--- src/rtl/iq_stream_pkg.sv ---
// Shared types for the IQ stream sink: word type, TX sequencing states, zero word.
package iq_stream_pkg;
  localparam int IQ_DATA_W = 32;

  typedef logic [IQ_DATA_W-1:0] iq_word_t;

  typedef enum logic [1:0] {
    IDLE,
    PRIME,
    RUN
  } tx_state_t;

  localparam iq_word_t IQ_ZERO = '0;
endpackage

--- src/rtl/iq_sync_fifo.sv ---
// Single-clock FIFO with registered occupancy; pop data is the head entry, valid while not empty.
// Push is ignored when full and pop is ignored when empty.
module iq_sync_fifo #(
  parameter int W     = 32,
  parameter int DEPTH = 8
) (
  input  logic                       clk,
  input  logic                       reset,
  input  logic                       push,
  input  logic [W-1:0]               push_dat,
  input  logic                       pop,
  output logic [W-1:0]               pop_dat,
  output logic                       full,
  output logic                       empty,
  output logic [$clog2(DEPTH):0]     level
);
  localparam int AW = $clog2(DEPTH);
  localparam int LW = AW + 1;

  logic [W-1:0]  mem_q [DEPTH];
  logic [AW-1:0] wr_ptr_q, wr_ptr_d;
  logic [AW-1:0] rd_ptr_q, rd_ptr_d;
  logic [LW-1:0] level_q, level_d;
  logic          do_push, do_pop;

  assign full    = (level_q == LW'(DEPTH));
  assign empty   = (level_q == '0);
  assign level   = level_q;
  assign pop_dat = mem_q[rd_ptr_q];
  assign do_push = push && !full;
  assign do_pop  = pop && !empty;

  // Pointers are exactly AW bits wide, so increment wraps modulo DEPTH.
  always_comb begin
    wr_ptr_d = wr_ptr_q;
    rd_ptr_d = rd_ptr_q;
    level_d  = level_q;
    if (do_push) wr_ptr_d = wr_ptr_q + AW'(1);
    if (do_pop)  rd_ptr_d = rd_ptr_q + AW'(1);
    case ({do_push, do_pop})
      2'b10:   level_d = level_q + LW'(1);
      2'b01:   level_d = level_q - LW'(1);
      default: level_d = level_q;
    endcase
  end

  always_ff @(posedge clk or posedge reset) begin
    if (reset) begin
      wr_ptr_q <= '0;
      rd_ptr_q <= '0;
      level_q  <= '0;
    end else begin
      wr_ptr_q <= wr_ptr_d;
      rd_ptr_q <= rd_ptr_d;
      level_q  <= level_d;
    end
  end

  always_ff @(posedge clk) begin
    if (do_push) mem_q[wr_ptr_q] <= push_dat;
  end
endmodule

--- src/rtl/iq_stream_sink_tx.sv ---
// Buffers host DMA IQ beats (byte-reversed) and hands one word per serializer request, 1-cycle latency.
// Sink ready depends only on FIFO occupancy; an empty FIFO in RUN yields a zero word and an underrun.
module iq_stream_sink_tx
  import iq_stream_pkg::*;
#(
  parameter int DATA_W    = IQ_DATA_W,
  parameter int DEPTH     = 8,
  parameter int PRIME_LVL = 4
) (
  input  logic                     clk,
  input  logic                     reset,
  input  logic [DATA_W-1:0]        stream_tdata,
  input  logic                     stream_tvalid,
  output logic                     stream_tready,
  input  logic                     stream_tstart,
  input  logic                     stream_tlast,
  input  logic                     word_req_in,
  output logic [DATA_W-1:0]        iq_word_out,
  output logic                     word_valid_out,
  output logic                     underrun_out,
  output logic [15:0]              underrun_count,
  output logic                     framing_err,
  output logic [$clog2(DEPTH):0]   fifo_level
);
  localparam int NB = DATA_W / 8;
  localparam int LW = $clog2(DEPTH) + 1;

  tx_state_t         state_q, state_d;
  logic [DATA_W-1:0] iq_word_q, iq_word_d;
  logic              word_valid_q, word_valid_d;
  logic              underrun_q, underrun_d;
  logic [15:0]       underrun_cnt_q, underrun_cnt_d;
  logic              framing_q, framing_d;

  logic [DATA_W-1:0] swapped_dat, pop_dat;
  logic              full, empty, push, pop, underrun, in_run;

  always_comb begin
    swapped_dat = '0;
    for (int k = 0; k < NB; k++) begin
      swapped_dat[8*(NB-1-k) +: 8] = stream_tdata[8*k +: 8];
    end
  end

  assign stream_tready = !full;
  assign push          = stream_tvalid && !full;
  assign in_run        = (state_q == RUN);
  // Pop decision uses the pre-push occupancy: no same-cycle bypass.
  assign pop           = in_run && word_req_in && !empty;
  assign underrun      = in_run && word_req_in && empty;

  iq_sync_fifo #(
    .W     (DATA_W),
    .DEPTH (DEPTH)
  ) u_fifo (
    .clk      (clk),
    .reset    (reset),
    .push     (push),
    .push_dat (swapped_dat),
    .pop      (pop),
    .pop_dat  (pop_dat),
    .full     (full),
    .empty    (empty),
    .level    (fifo_level)
  );

  always_comb begin
    state_d        = state_q;
    iq_word_d      = iq_word_q;
    word_valid_d   = word_req_in;
    underrun_d     = underrun;
    underrun_cnt_d = underrun_cnt_q;
    framing_d      = framing_q | (push && !(stream_tstart && stream_tlast));

    unique case (state_q)
      IDLE:    if (push) state_d = PRIME;
      PRIME:   if (fifo_level >= LW'(PRIME_LVL)) state_d = RUN;
      RUN:     if (underrun) state_d = PRIME;
      default: state_d = IDLE;
    endcase

    if (word_req_in) iq_word_d = pop ? pop_dat : DATA_W'(IQ_ZERO);
    if (underrun && underrun_cnt_q != 16'hFFFF) underrun_cnt_d = underrun_cnt_q + 16'd1;
  end

  always_ff @(posedge clk or posedge reset) begin
    if (reset) begin
      state_q        <= IDLE;
      iq_word_q      <= '0;
      word_valid_q   <= 1'b0;
      underrun_q     <= 1'b0;
      underrun_cnt_q <= '0;
      framing_q      <= 1'b0;
    end else begin
      state_q        <= state_d;
      iq_word_q      <= iq_word_d;
      word_valid_q   <= word_valid_d;
      underrun_q     <= underrun_d;
      underrun_cnt_q <= underrun_cnt_d;
      framing_q      <= framing_d;
    end
  end

  assign iq_word_out    = iq_word_q;
  assign word_valid_out = word_valid_q;
  assign underrun_out   = underrun_q;
  assign underrun_count = underrun_cnt_q;
  assign framing_err    = framing_q;
endmodule

--- config.mk ---
export PLATFORM = ihp-sg13g2
export DESIGN_NAME = iq_stream_sink_tx
export DESIGN_NICKNAME = d
export VERILOG_FILES = /design/src/rtl/iq_stream_pkg.sv /design/src/rtl/iq_sync_fifo.sv /design/src/rtl/iq_stream_sink_tx.sv
export SDC_FILE = /design/constraint.sdc
export NUM_CORES = 1
export LEC_CHECK = 0
export ABC_CLOCK_PERIOD_IN_PS = 2280
export BUFFER_PORTS_ARGS = -buffer_cell sg13g2_buf_2
export CORE_MARGIN = 24
export CORE_UTILIZATION = 35
export CTS_BUF_LIST = sg13g2_buf_16
export CTS_CLUSTER_DIAMETER = 30
export DETAILED_ROUTE_END_ITERATION = 16
export PLACE_DENSITY_LB_ADDON = 0.05
export RECOVER_POWER = 100
export SETUP_SLACK_MARGIN = 0.02
export SLEW_MARGIN = 0
export SYNTH_ARGS = -nofsm -noshare
export SYNTH_HDL_FRONTEND = slang
export SYNTH_SLANG_ARGS = --single-unit
--- constraint.sdc ---
create_clock -name clk -period 2.28 [get_ports clk]
set_input_delay 0.342 -clock clk [delete_from_list [all_inputs] [get_ports clk]]
set_output_delay 0.342 -clock clk [all_outputs]
set_load 0.05 [all_outputs]
==> results of run 1 <==
flip-flops by register name, summed over array words and instances (netlist names):
signal           count
word_valid_out       1
u_fifo.wr_ptr_q      3
underrun_out         1
u_fifo.level         4
iq_word_out         32
u_fifo.rd_ptr_q      3
framing_err          1
u_fifo.mem_q       256
underrun_count      16
state_q              2
cells by family after synthesis:
logic type | after synthesis
buffers and inverters | 158
xor gates and xnor gates | 11
AOI/OAI and AO/OA | 54
DFF | 319
muxes | 296
other | 1
and+or+nand+nor | 338
cell usage in the layout, fill, tap and decap left out, types with 9 or more instances in the layout:
cell / synthesis / routed
nand2_1: 76 / 76
nand3_1: 72 / 72
mux2_2: 9 / 9
inv_2: 1 / 44
inv_4: 0 / 10
buf_1: 72 / 172
buf_16: 1 / 129
buf_2: 24 / 38
o21ai_1: 39 / 39
dfrbpq_1: 319 / 319
nand2b_1: 100 / 100
inv_1: 41 / 75
tiehi: 1 / 256
xnor2_1: 10 / 10
mux4_1: 32 / 32
mux2_1: 255 / 255
a21oi_1: 12 / 12
nand4_1: 46 / 46
path summary, 6_finish.rpt:
| path | to | from |
|---|---|---|
| max | u_fifo.rd_ptr_q[2]$_DFFE_PP0P_ | u_fifo.level[0]$_DFFE_PP0P_ |
| min | framing_err$_DFF_PP0_ | stream_tstart |
| max reg2reg | u_fifo.rd_ptr_q[2]$_DFFE_PP0P_ | u_fifo.level[0]$_DFFE_PP0P_ |
| min reg2reg | iq_word_out[7]$_DFFE_PP0P_ | iq_word_out[7]$_DFFE_PP0P_ |
| max in group asynchronous | iq_word_out[14]$_DFFE_PP0P_ | reset |
| min in group asynchronous | iq_word_out[0]$_DFFE_PP0P_ | reset |
layout make-up:
type	count	share of cell area
Inverter	42	0.00649
Clock buffer	129	0.165
Timing Repair Buffer	210	0.0448
Multi-Input combinational cell	699	0.275
Sequential cell	319	0.440
Tie cell	256	0.0523
Clock inverter	87	0.0171
worst max-delay path, cell delays in order (launching register included):
cell,delay (ns)
dfrbpq_1,0.20
buf_1,0.16
or4_2,0.17
nor2b_1,0.46
buf_1,0.26
buf_1,0.22
and3_1,0.17
xor2_1,0.09
cells in the mapped netlist, drive strengths merged:
cell,instances
and2,5
inv,42
and4,2
mux4,32
or3,1
nor2b,4
buf,116
nor3,3
nor4,7
or2,6
tiehi,1
o21ai,39
dfrbpq,319
nand3b,2
xnor2,10
nand2b,100
a221oi,1
xor2,1
nor2,8
and3,4
a22oi,1
nand4,46
nand3,72
a21oi,13
mux2,264
or4,2
nand2,76
per-layer routing:
| metal | share of wire | vias to the layer above |
|---|---|---|
| Metal1 | - | 5205 |
| Metal2 | 0.54 | 4217 |
| Metal3 | 0.46 | 48 |
| Metal4 | 0.0046 | 0 |
| Metal5 | 0 | - |
power groups by stage:
stage	combinational, mW	sequential (mW)	clock, mW
after detailed placement	5.35	11.9	0
final	5.25	11.8	11.2
after floorplan	4.21	11.8	0
after global placement	5.35	11.9	0
after CTS	5.40	11.9	11.3
after global routing	5.78	12.1	11.6
==> results.sh, run 1 <==
export IMPL_status="finished, violations left"
export IMPL_violations="max-fanout violations"
export IMPL_cts_setup_buffers=0
export IMPL_ff2ff_setup_slack_ns=0.41
export IMPL_antenna_cells=0
export IMPL_synth_compound_area_frac=0.0187
export IMPL_synth_xor_area_frac=0.00595
export IMPL_cap_violations=0
export IMPL_routedWlPerCell_um=29.8
export IMPL_final_util=0.472
export IMPL_finalSetupTns_ns=0
export IMPL_hold_violations=0
export IMPL_grt_pass1_vias=10669
export IMPL_ys_seq_area_frac=0.582
export IMPL_ys_ff_latch=319
export IMPL_layout_drive_gt1_share=0.134
export IMPL_p_total_mw=28.3
export IMPL_yosysUniqueCellTypes=36
export IMPL_maxSlewViolCount=0
export IMPL_cts_max_path_buffers=3
export IMPL_track_usage=0.0646
export IMPL_die_area_um2=106000
export IMPL_seq_power_share=0.418
export IMPL_ant_nets=0
export IMPL_drv_fanout=1
export IMPL_htree_num_levels=4
export IMPL_crit_path_end_kind="flop"
export IMPL_holdWs_ns=0.243
export IMPL_slew_headroom=0.786
export IMPL_finalSetupViolations=0
export IMPL_drt_iter0_markers=293
export IMPL_cts_sinks=319
export IMPL_use_metal3=0.108
export IMPL_cts_buffers=129
export IMPL_post_route_period_util=0.820
export IMPL_dieHeight_um=325
export IMPL_core_area_um2=75200
export IMPL_initial_utilization=0.357
export IMPL_antenna_found_initial=0
export IMPL_p_leak_nw=2770
export IMPL_synth_comb_area_leader="multiplexers"
export IMPL_swShare=0.213
export IMPL_stdcell_area_um2=35500
export IMPL_power_density_nw_per_um2=797
export IMPL_drt_metal2_wl_um=28100
export IMPL_finish_net_count=1695
export IMPL_grt_first_pass_wirelength_um=78900
export IMPL_worst_endpoint_required_ns=2.48
export IMPL_worstRegToRegCells=7
export IMPL_p_switching_mw=6.04
export IMPL_min_path_type="primary input to flop"
export IMPL_syn_avg_cell_area_um2=22.8
export IMPL_taps=0
export IMPL_synth_mux_area_fraction=0.224
export IMPL_seq_area_um2=15600
export IMPL_p_clk_frac=0.397
export IMPL_drt_pass1_iter_count=5
export IMPL_clkLatencyLatePin_ns=0.33
export IMPL_grt_max_degree=17
export IMPL_hold_buffers=0
export IMPL_synthSimpleGateAreaFrac=0.116
export IMPL_p_comb_frac=0.185
export IMPL_vias=9470
export IMPL_multiInputGateArea_um2=9760
export IMPL_dr_wl_metal4_um=237
export IMPL_layout_setup_ws_ns=0.409
export IMPL_path_max_fanout=7
export IMPL_area_growth_pct=32.3
export IMPL_hold_depth=3
export IMPL_dp_slack_ns=0.282
export IMPL_peakVddDrop_v=0.0154
export IMPL_clockRootBuffer="buf_16"
export IMPL_via_per_inst=5.44
export IMPL_critPathLaunchType="flop"
export IMPL_drc_errors=0
export IMPL_period_minus_slack_ns=1.87
export IMPL_nFillCells=4274
export IMPL_synth_area_leaders="dfrbpq_1 (58%), mux2_1 (17%), mux4_1 (4.5%), nand2b_1 (3.4%), nand3_1 (2.4%)"
export IMPL_place_inst=1526
export IMPL_die_w_um=325
export IMPL_crit_type="flop to flop"
export IMPL_metal3_length_um=23700
export IMPL_place_congestion=0.500
export IMPL_use_metal4=0
export IMPL_postCtsResizedCells=0
export IMPL_gr_total_overflow=0
export IMPL_dpl_cell_area_um2=29300
export IMPL_p_int_mw=22.3
export IMPL_wirelength_um=52000
export IMPL_netlist_area_leader_share=0.582
export IMPL_finalClockSkew_ns=0.00985
export IMPL_tightest_slew_ns=0.537
export IMPL_rsz0062_at_grt="false"
export IMPL_yosysWarnings=1
export IMPL_rows=72
export IMPL_arrival_ns=2.07
export IMPL_yosysTopAreaCell="dfrbpq_1"
export IMPL_max_freq_mhz=535
export IMPL_gr_usage_metal2=0.154
export IMPL_cts_tree="built"
export IMPL_ios=94
export IMPL_dp_hpwl_um=37100
export IMPL_port_buffers=93
export IMPL_synth_cells=1177
export IMPL_grt_busiest_layer="Metal2"
export IMPL_path_clk_slew_ns=0.02
export IMPL_synth_area_um2=26800
export IMPL_finalNonFillerCells=1742
(Power assumes the default switching activity.)
==> inputs of run 2 (changes only) <==
- ABC_CLOCK_PERIOD_IN_PS: 2280 -> 1800
- clock period: 2.28 -> 1.8 ns (I/O delays scaled with it)
==> results.sh, run 2 (same netlist as run 1, synthesis figures left out) <==
export IMPL_post_route_period_util=0.902
export IMPL_place_inst=1547
export IMPL_final_util=0.475
export IMPL_drc_errors=0
export IMPL_path_delay_family="buffers and inverters"
export IMPL_drt_iter0_markers=282
export IMPL_initial_utilization=0.357
export IMPL_min_path_type="primary input to flop"
export IMPL_vias=9484
export IMPL_cts_sinks=319
export IMPL_tightest_slew_ns=0.461
export IMPL_holdWs_ns=0.186
export IMPL_mostFrequentLayoutCell="dfrbpq_1"
export IMPL_nFillCells=4332
export IMPL_finish_net_count=1718
export IMPL_antenna_cells=0
export IMPL_max_stage_delay_ns=0.35
export IMPL_status="finished, violations left"
export IMPL_htree_num_levels=4
export IMPL_cts_max_path_buffers=3
export IMPL_clkLatencyLatePin_ns=0.33
export IMPL_violations="max-fanout violations"
export IMPL_worst_endpoint_required_ns=2.00
export IMPL_critPathLaunchType="flop"
export IMPL_ios=94
export IMPL_area_growth_pct=33.1
export IMPL_rsz0062_at_grt="true"
export IMPL_layout_drive_gt1_share=0.136
export IMPL_track_usage=0.0637
export IMPL_crit_top_cell="buf_1"
export IMPL_final_cell_mix="dfrbpq_1 (319), tiehi (256), mux2_1 (255)"
export IMPL_metal3_length_um=24200
export IMPL_crit_slowest_cell="buf_1"
export IMPL_period_minus_slack_ns=1.62
export IMPL_via_per_inst=5.38
export IMPL_dp_hpwl_um=37200
export IMPL_arrival_ns=1.83
export IMPL_rows=72
export IMPL_die_area_um2=106000
export IMPL_place_congestion=0.499
export IMPL_cts_buffers=126
export IMPL_p_leak_nw=2740
export IMPL_slew_headroom=0.816
export IMPL_drt_pass1_iter_count=4
export IMPL_max_freq_mhz=616
export IMPL_dr_wl_metal4_um=518
export IMPL_cts_tree="built"
export IMPL_finalSetupTns_ns=0
export IMPL_ant_nets=0
export IMPL_taps=0
export IMPL_top_register="u_fifo.mem_q"
export IMPL_grt_pass1_vias=10602
export IMPL_crit_type="flop to flop"
export IMPL_path_max_fanout=8
export IMPL_drv_fanout=1
export IMPL_power_density_nw_per_um2=1000
export IMPL_finalNonFillerCells=1763
export IMPL_grt_max_degree=17
export IMPL_crit_chain="nand2b_1, o21ai_1, buf_2, nor4_1, buf_1, buf_1, mux2_1"
export IMPL_cap_violations=0
export IMPL_path_buf_inv=3
export IMPL_antenna_found_initial=0
export IMPL_drt_metal2_wl_um=26600
export IMPL_finalClockSkew_ns=0.00779
export IMPL_port_buffers=93
export IMPL_path_clk_slew_ns=0.02
export IMPL_largest_reg_flops=256
export IMPL_crit_path_end_kind="flop"
export IMPL_wirelength_um=51300
export IMPL_maxSlewViolCount=0
export IMPL_grt_first_pass_wirelength_um=78200
export IMPL_die_w_um=325
export IMPL_core_area_um2=75200
export IMPL_peakVddDrop_v=0.0238
export IMPL_gr_total_overflow=0
export IMPL_routedWlPerCell_um=29.1
export IMPL_clockRootBuffer="buf_16"
export IMPL_highest_signal_layer="Metal4"
export IMPL_hold_violations=0
export IMPL_dieHeight_um=325
export IMPL_finalSetupViolations=0
-- run 2: cell type report --
class | instances | area [µm²] | area share
flip-flops and latches | 319 | 15600 | 0.437
repair buffers | 236 | 1880 | 0.0526
multi-input cells | 699 | 9760 | 0.273
clock buffers | 129 | 5850 | 0.164
tie cells | 256 | 1860 | 0.0520
inverters | 42 | 230 | 0.00645
clock inverters | 82 | 532 | 0.0149
-- run 2: metrics by stage --
| stage | power, mW | cell area (µm²) | setup slack, ns |
|---|---|---|---|
| 2_1_floorplan | 20.3 | 28700 | 0.218 |
| 3_3_place_gp | 22.0 | 29600 | 0.0797 |
| 3_5_place_dp | 22.0 | 29600 | 0.0407 |
| 4_1_cts | 36.3 | 36000 | 0.0526 |
| 5_1_grt | 37.3 | 35700 | 0.0169 |
| 6_report | 35.9 | 35700 | 0.177 |
-- run 2: power by group --
part	total [mW]	switching [mW]	internal (mW)
Combinational	6.74	2.87	3.87
Clock	14.1	3.58	10.5
Sequential	15.0	1.11	13.9
Total	35.9	7.56	28.3
-- run 2: final timing paths --
kind	startpoint	end	slack, ns	depth (start not counted)
min in group asynchronous	reset	iq_word_out[16]$_DFFE_PP0P_	0.43	2
max in group asynchronous	reset	iq_word_out[3]$_DFFE_PP0P_	0.78	4
setup / recovery	u_fifo.level[0]$_DFFE_PP0P_	u_fifo.mem_q[4][1]$_DFFE_PP_	0.18	7
hold reg to reg	iq_word_out[8]$_DFFE_PP0P_	iq_word_out[8]$_DFFE_PP0P_	0.28	2
hold / removal	stream_tstart	framing_err$_DFF_PP0_	0.19	3
setup reg to reg	u_fifo.level[0]$_DFFE_PP0P_	u_fifo.mem_q[4][1]$_DFFE_PP_	0.18	7
-- run 2: what timing repair did --
action,4_1_cts,5_1_grt
setup buffers,0,5
resized for setup,0,0
endpoints found under the setup margin,0,32
hold buffers,0,0
-- run 2: per-layer routing --
metal / GRT usage / vias up
Metal5: 0 / -
Metal4: 0 / 0
Metal3: 0.111 / 43
Metal2: 0.147 / 4193
Metal1: - / 5248
-- run 2: worst reg2reg max path: stages, from the launching register on --
cell	delay [ns]
dfrbpq_1	0.20
nand2b_1	0.11
o21ai_1	0.11
buf_2	0.14
nor4_1	0.17
buf_1	0.35
buf_1	0.23
mux2_1	0.19
==> inputs of run 3 (changes only) <==
- CTS_BUF_LIST: sg13g2_buf_16 -> sg13g2_buf_2 sg13g2_buf_4 sg13g2_buf_8
- TNS_END_PERCENT: not set -> 10
==> results.sh, run 3 (same netlist as run 1, synthesis figures left out) <==
export IMPL_status="finished, violations left"
export IMPL_violations="max-fanout violations"
export IMPL_tightest_slew_ns=0.459
export IMPL_power_density_nw_per_um2=910
export IMPL_drt_iter0_markers=259
export IMPL_crit_type="flop to flop"
export IMPL_area_growth_pct=23.0
export IMPL_rows=72
export IMPL_port_buffers=93
export IMPL_worst_endpoint_required_ns=2.03
export IMPL_use_metal4=0
export IMPL_clockRootBuffer="buf_8"
export IMPL_cts_tree="built"
export IMPL_final_cell_mix="dfrbpq_1 (319), tiehi (256), mux2_1 (255)"
export IMPL_cts_buffers=126
export IMPL_postCtsResizedCells=0
export IMPL_ant_nets=0
export IMPL_period_minus_slack_ns=1.60
export IMPL_dieHeight_um=325
export IMPL_slew_headroom=0.817
export IMPL_r2r_start="u_fifo.level[0]$_DFFE_PP0P_"
export IMPL_p_leak_nw=2830
export IMPL_vias=9500
export IMPL_die_area_um2=106000
export IMPL_htree_num_levels=4
export IMPL_metal3_length_um=24200
export IMPL_dpl_cell_area_um2=29600
export IMPL_seq_area_um2=15600
export IMPL_finalClockSkew_ns=0.00952
export IMPL_gr_total_overflow=0
export IMPL_stdcell_area_um2=33000
export IMPL_grt_max_degree=17
export IMPL_drc_errors=0
export IMPL_mostFrequentLayoutCell="dfrbpq_1"
export IMPL_finalSetupViolations=0
export IMPL_path_max_fanout=8
export IMPL_p_total_mw=30.0
export IMPL_ios=94
export IMPL_antenna_found_initial=0
export IMPL_nFillCells=4551
export IMPL_clkLatencyLatePin_ns=0.35
export IMPL_cts_setup_buffers=0
export IMPL_peakVddDrop_v=0.0108
export IMPL_top_register="u_fifo.mem_q"
export IMPL_finish_net_count=1716
export IMPL_via_per_inst=5.39
export IMPL_critPathCapture="u_fifo.mem_q[4][1]$_DFFE_PP_"
export IMPL_maxSlewViolCount=0
export IMPL_dr_wl_metal4_um=289
export IMPL_rsz0062_at_grt="false"
export IMPL_min_path_type="primary input to flop"
export IMPL_critPathLaunchType="flop"
export IMPL_worstRegToRegCells=7
export IMPL_arrival_ns=1.84
export IMPL_ff2ff_setup_slack_ns=0.20
export IMPL_grt_busiest_layer="Metal2"
export IMPL_final_util=0.439
export IMPL_cap_violations=0
export IMPL_initial_utilization=0.357
export IMPL_largest_reg_flops=256
export IMPL_path_clk_slew_ns=0.02
export IMPL_track_usage=0.0638
export IMPL_post_route_period_util=0.891
export IMPL_antenna_cells=0
export IMPL_max_freq_mhz=624
export IMPL_layout_drive_gt1_share=0.137
export IMPL_drt_metal2_wl_um=27000
export IMPL_taps=0
export IMPL_grt_first_pass_wirelength_um=78300
export IMPL_hold_violations=0
export IMPL_finalSetupTns_ns=0
export IMPL_wirelength_um=51400
export IMPL_crit_start="u_fifo.level[0]$_DFFE_PP0P_"
export IMPL_routedWlPerCell_um=29.2
export IMPL_core_area_um2=75200
export IMPL_grt_pass1_vias=10561
export IMPL_layout_setup_ws_ns=0.197
export IMPL_hold_buffers=0
export IMPL_drt_pass1_iter_count=4
export IMPL_use_metal3=0.111
export IMPL_dp_slack_ns=0.0407
export IMPL_cts_sinks=319
export IMPL_place_congestion=0.499
export IMPL_drv_fanout=1
export IMPL_gr_usage_metal2=0.147
export IMPL_min_from="stream_tstart"
export IMPL_dp_hpwl_um=37200
export IMPL_crit_path_end_kind="flop"
export IMPL_multiInputGateArea_um2=9760
export IMPL_die_w_um=325
export IMPL_cts_max_path_buffers=3
export IMPL_regToRegEndpoint="u_fifo.mem_q[4][1]$_DFFE_PP_"
-- run 3: cell count changes in the layout (fill, tap and decap cells not counted) --
cell,change
buf_2,-1
inv_4,-5
buf_1,-4
buf_16,-129
buf_4,+2
buf_8,+135
-- run 3: metal layers --
layer | up-vias | share of wire
Metal1 | 5233 | -
Metal2 | 4216 | 0.52
Metal3 | 51 | 0.47
Metal4 | 0 | 0.0056
Metal5 | - | 0
-- run 3: final cells by class --
cell class,count,share of cell area
Clock buffer,134,0.0958
Timing Repair Buffer,234,0.0574
Tie cell,256,0.0563
Multi-Input combinational cell,699,0.296
Inverter,42,0.00698
Sequential cell,319,0.473
Clock inverter,77,0.0145
-- run 3: per-stage QoR --
| stage | instances | hold slack, ns |
|---|---|---|
| 4_1_cts | 1758 | 0.118 |
| 2_1_floorplan | 1432 | 0.281 |
| 6_report | 1761 | 0.165 |
| 5_1_grt | 1761 | 0.103 |
| 3_5_place_dp | 1547 | 0.284 |
| 3_3_place_gp | 1547 | 0.281 |
-- run 3: worst max-delay path, stage by stage, from the launching register on --
cell      delay, ns
dfrbpq_1       0.20
nand2b_1       0.11
o21ai_1        0.11
buf_2          0.14
nor4_1         0.17
buf_1          0.34
buf_1          0.23
mux2_1         0.19
-- run 3: how the worst min path moves through the flow --
stage | cells past startpoint | end
2_1_floorplan | 1 | state_q[0]$_DFFE_PP0P_
3_3_place_gp | 2 | iq_word_out[7]$_DFFE_PP0P_
3_5_place_dp | 2 | iq_word_out[8]$_DFFE_PP0P_
4_1_cts | 3 | framing_err$_DFF_PP0_
5_1_grt | 3 | framing_err$_DFF_PP0_
6_report | 3 | framing_err$_DFF_PP0_
-- run 3: report_power, final --
| part | switching [mW] | internal, mW | total [mW] |
|---|---|---|---|
| combinational | 2.87 | 3.88 | 6.75 |
| clock | 2.72 | 5.58 | 8.30 |
| sequential | 1.11 | 13.9 | 15.0 |
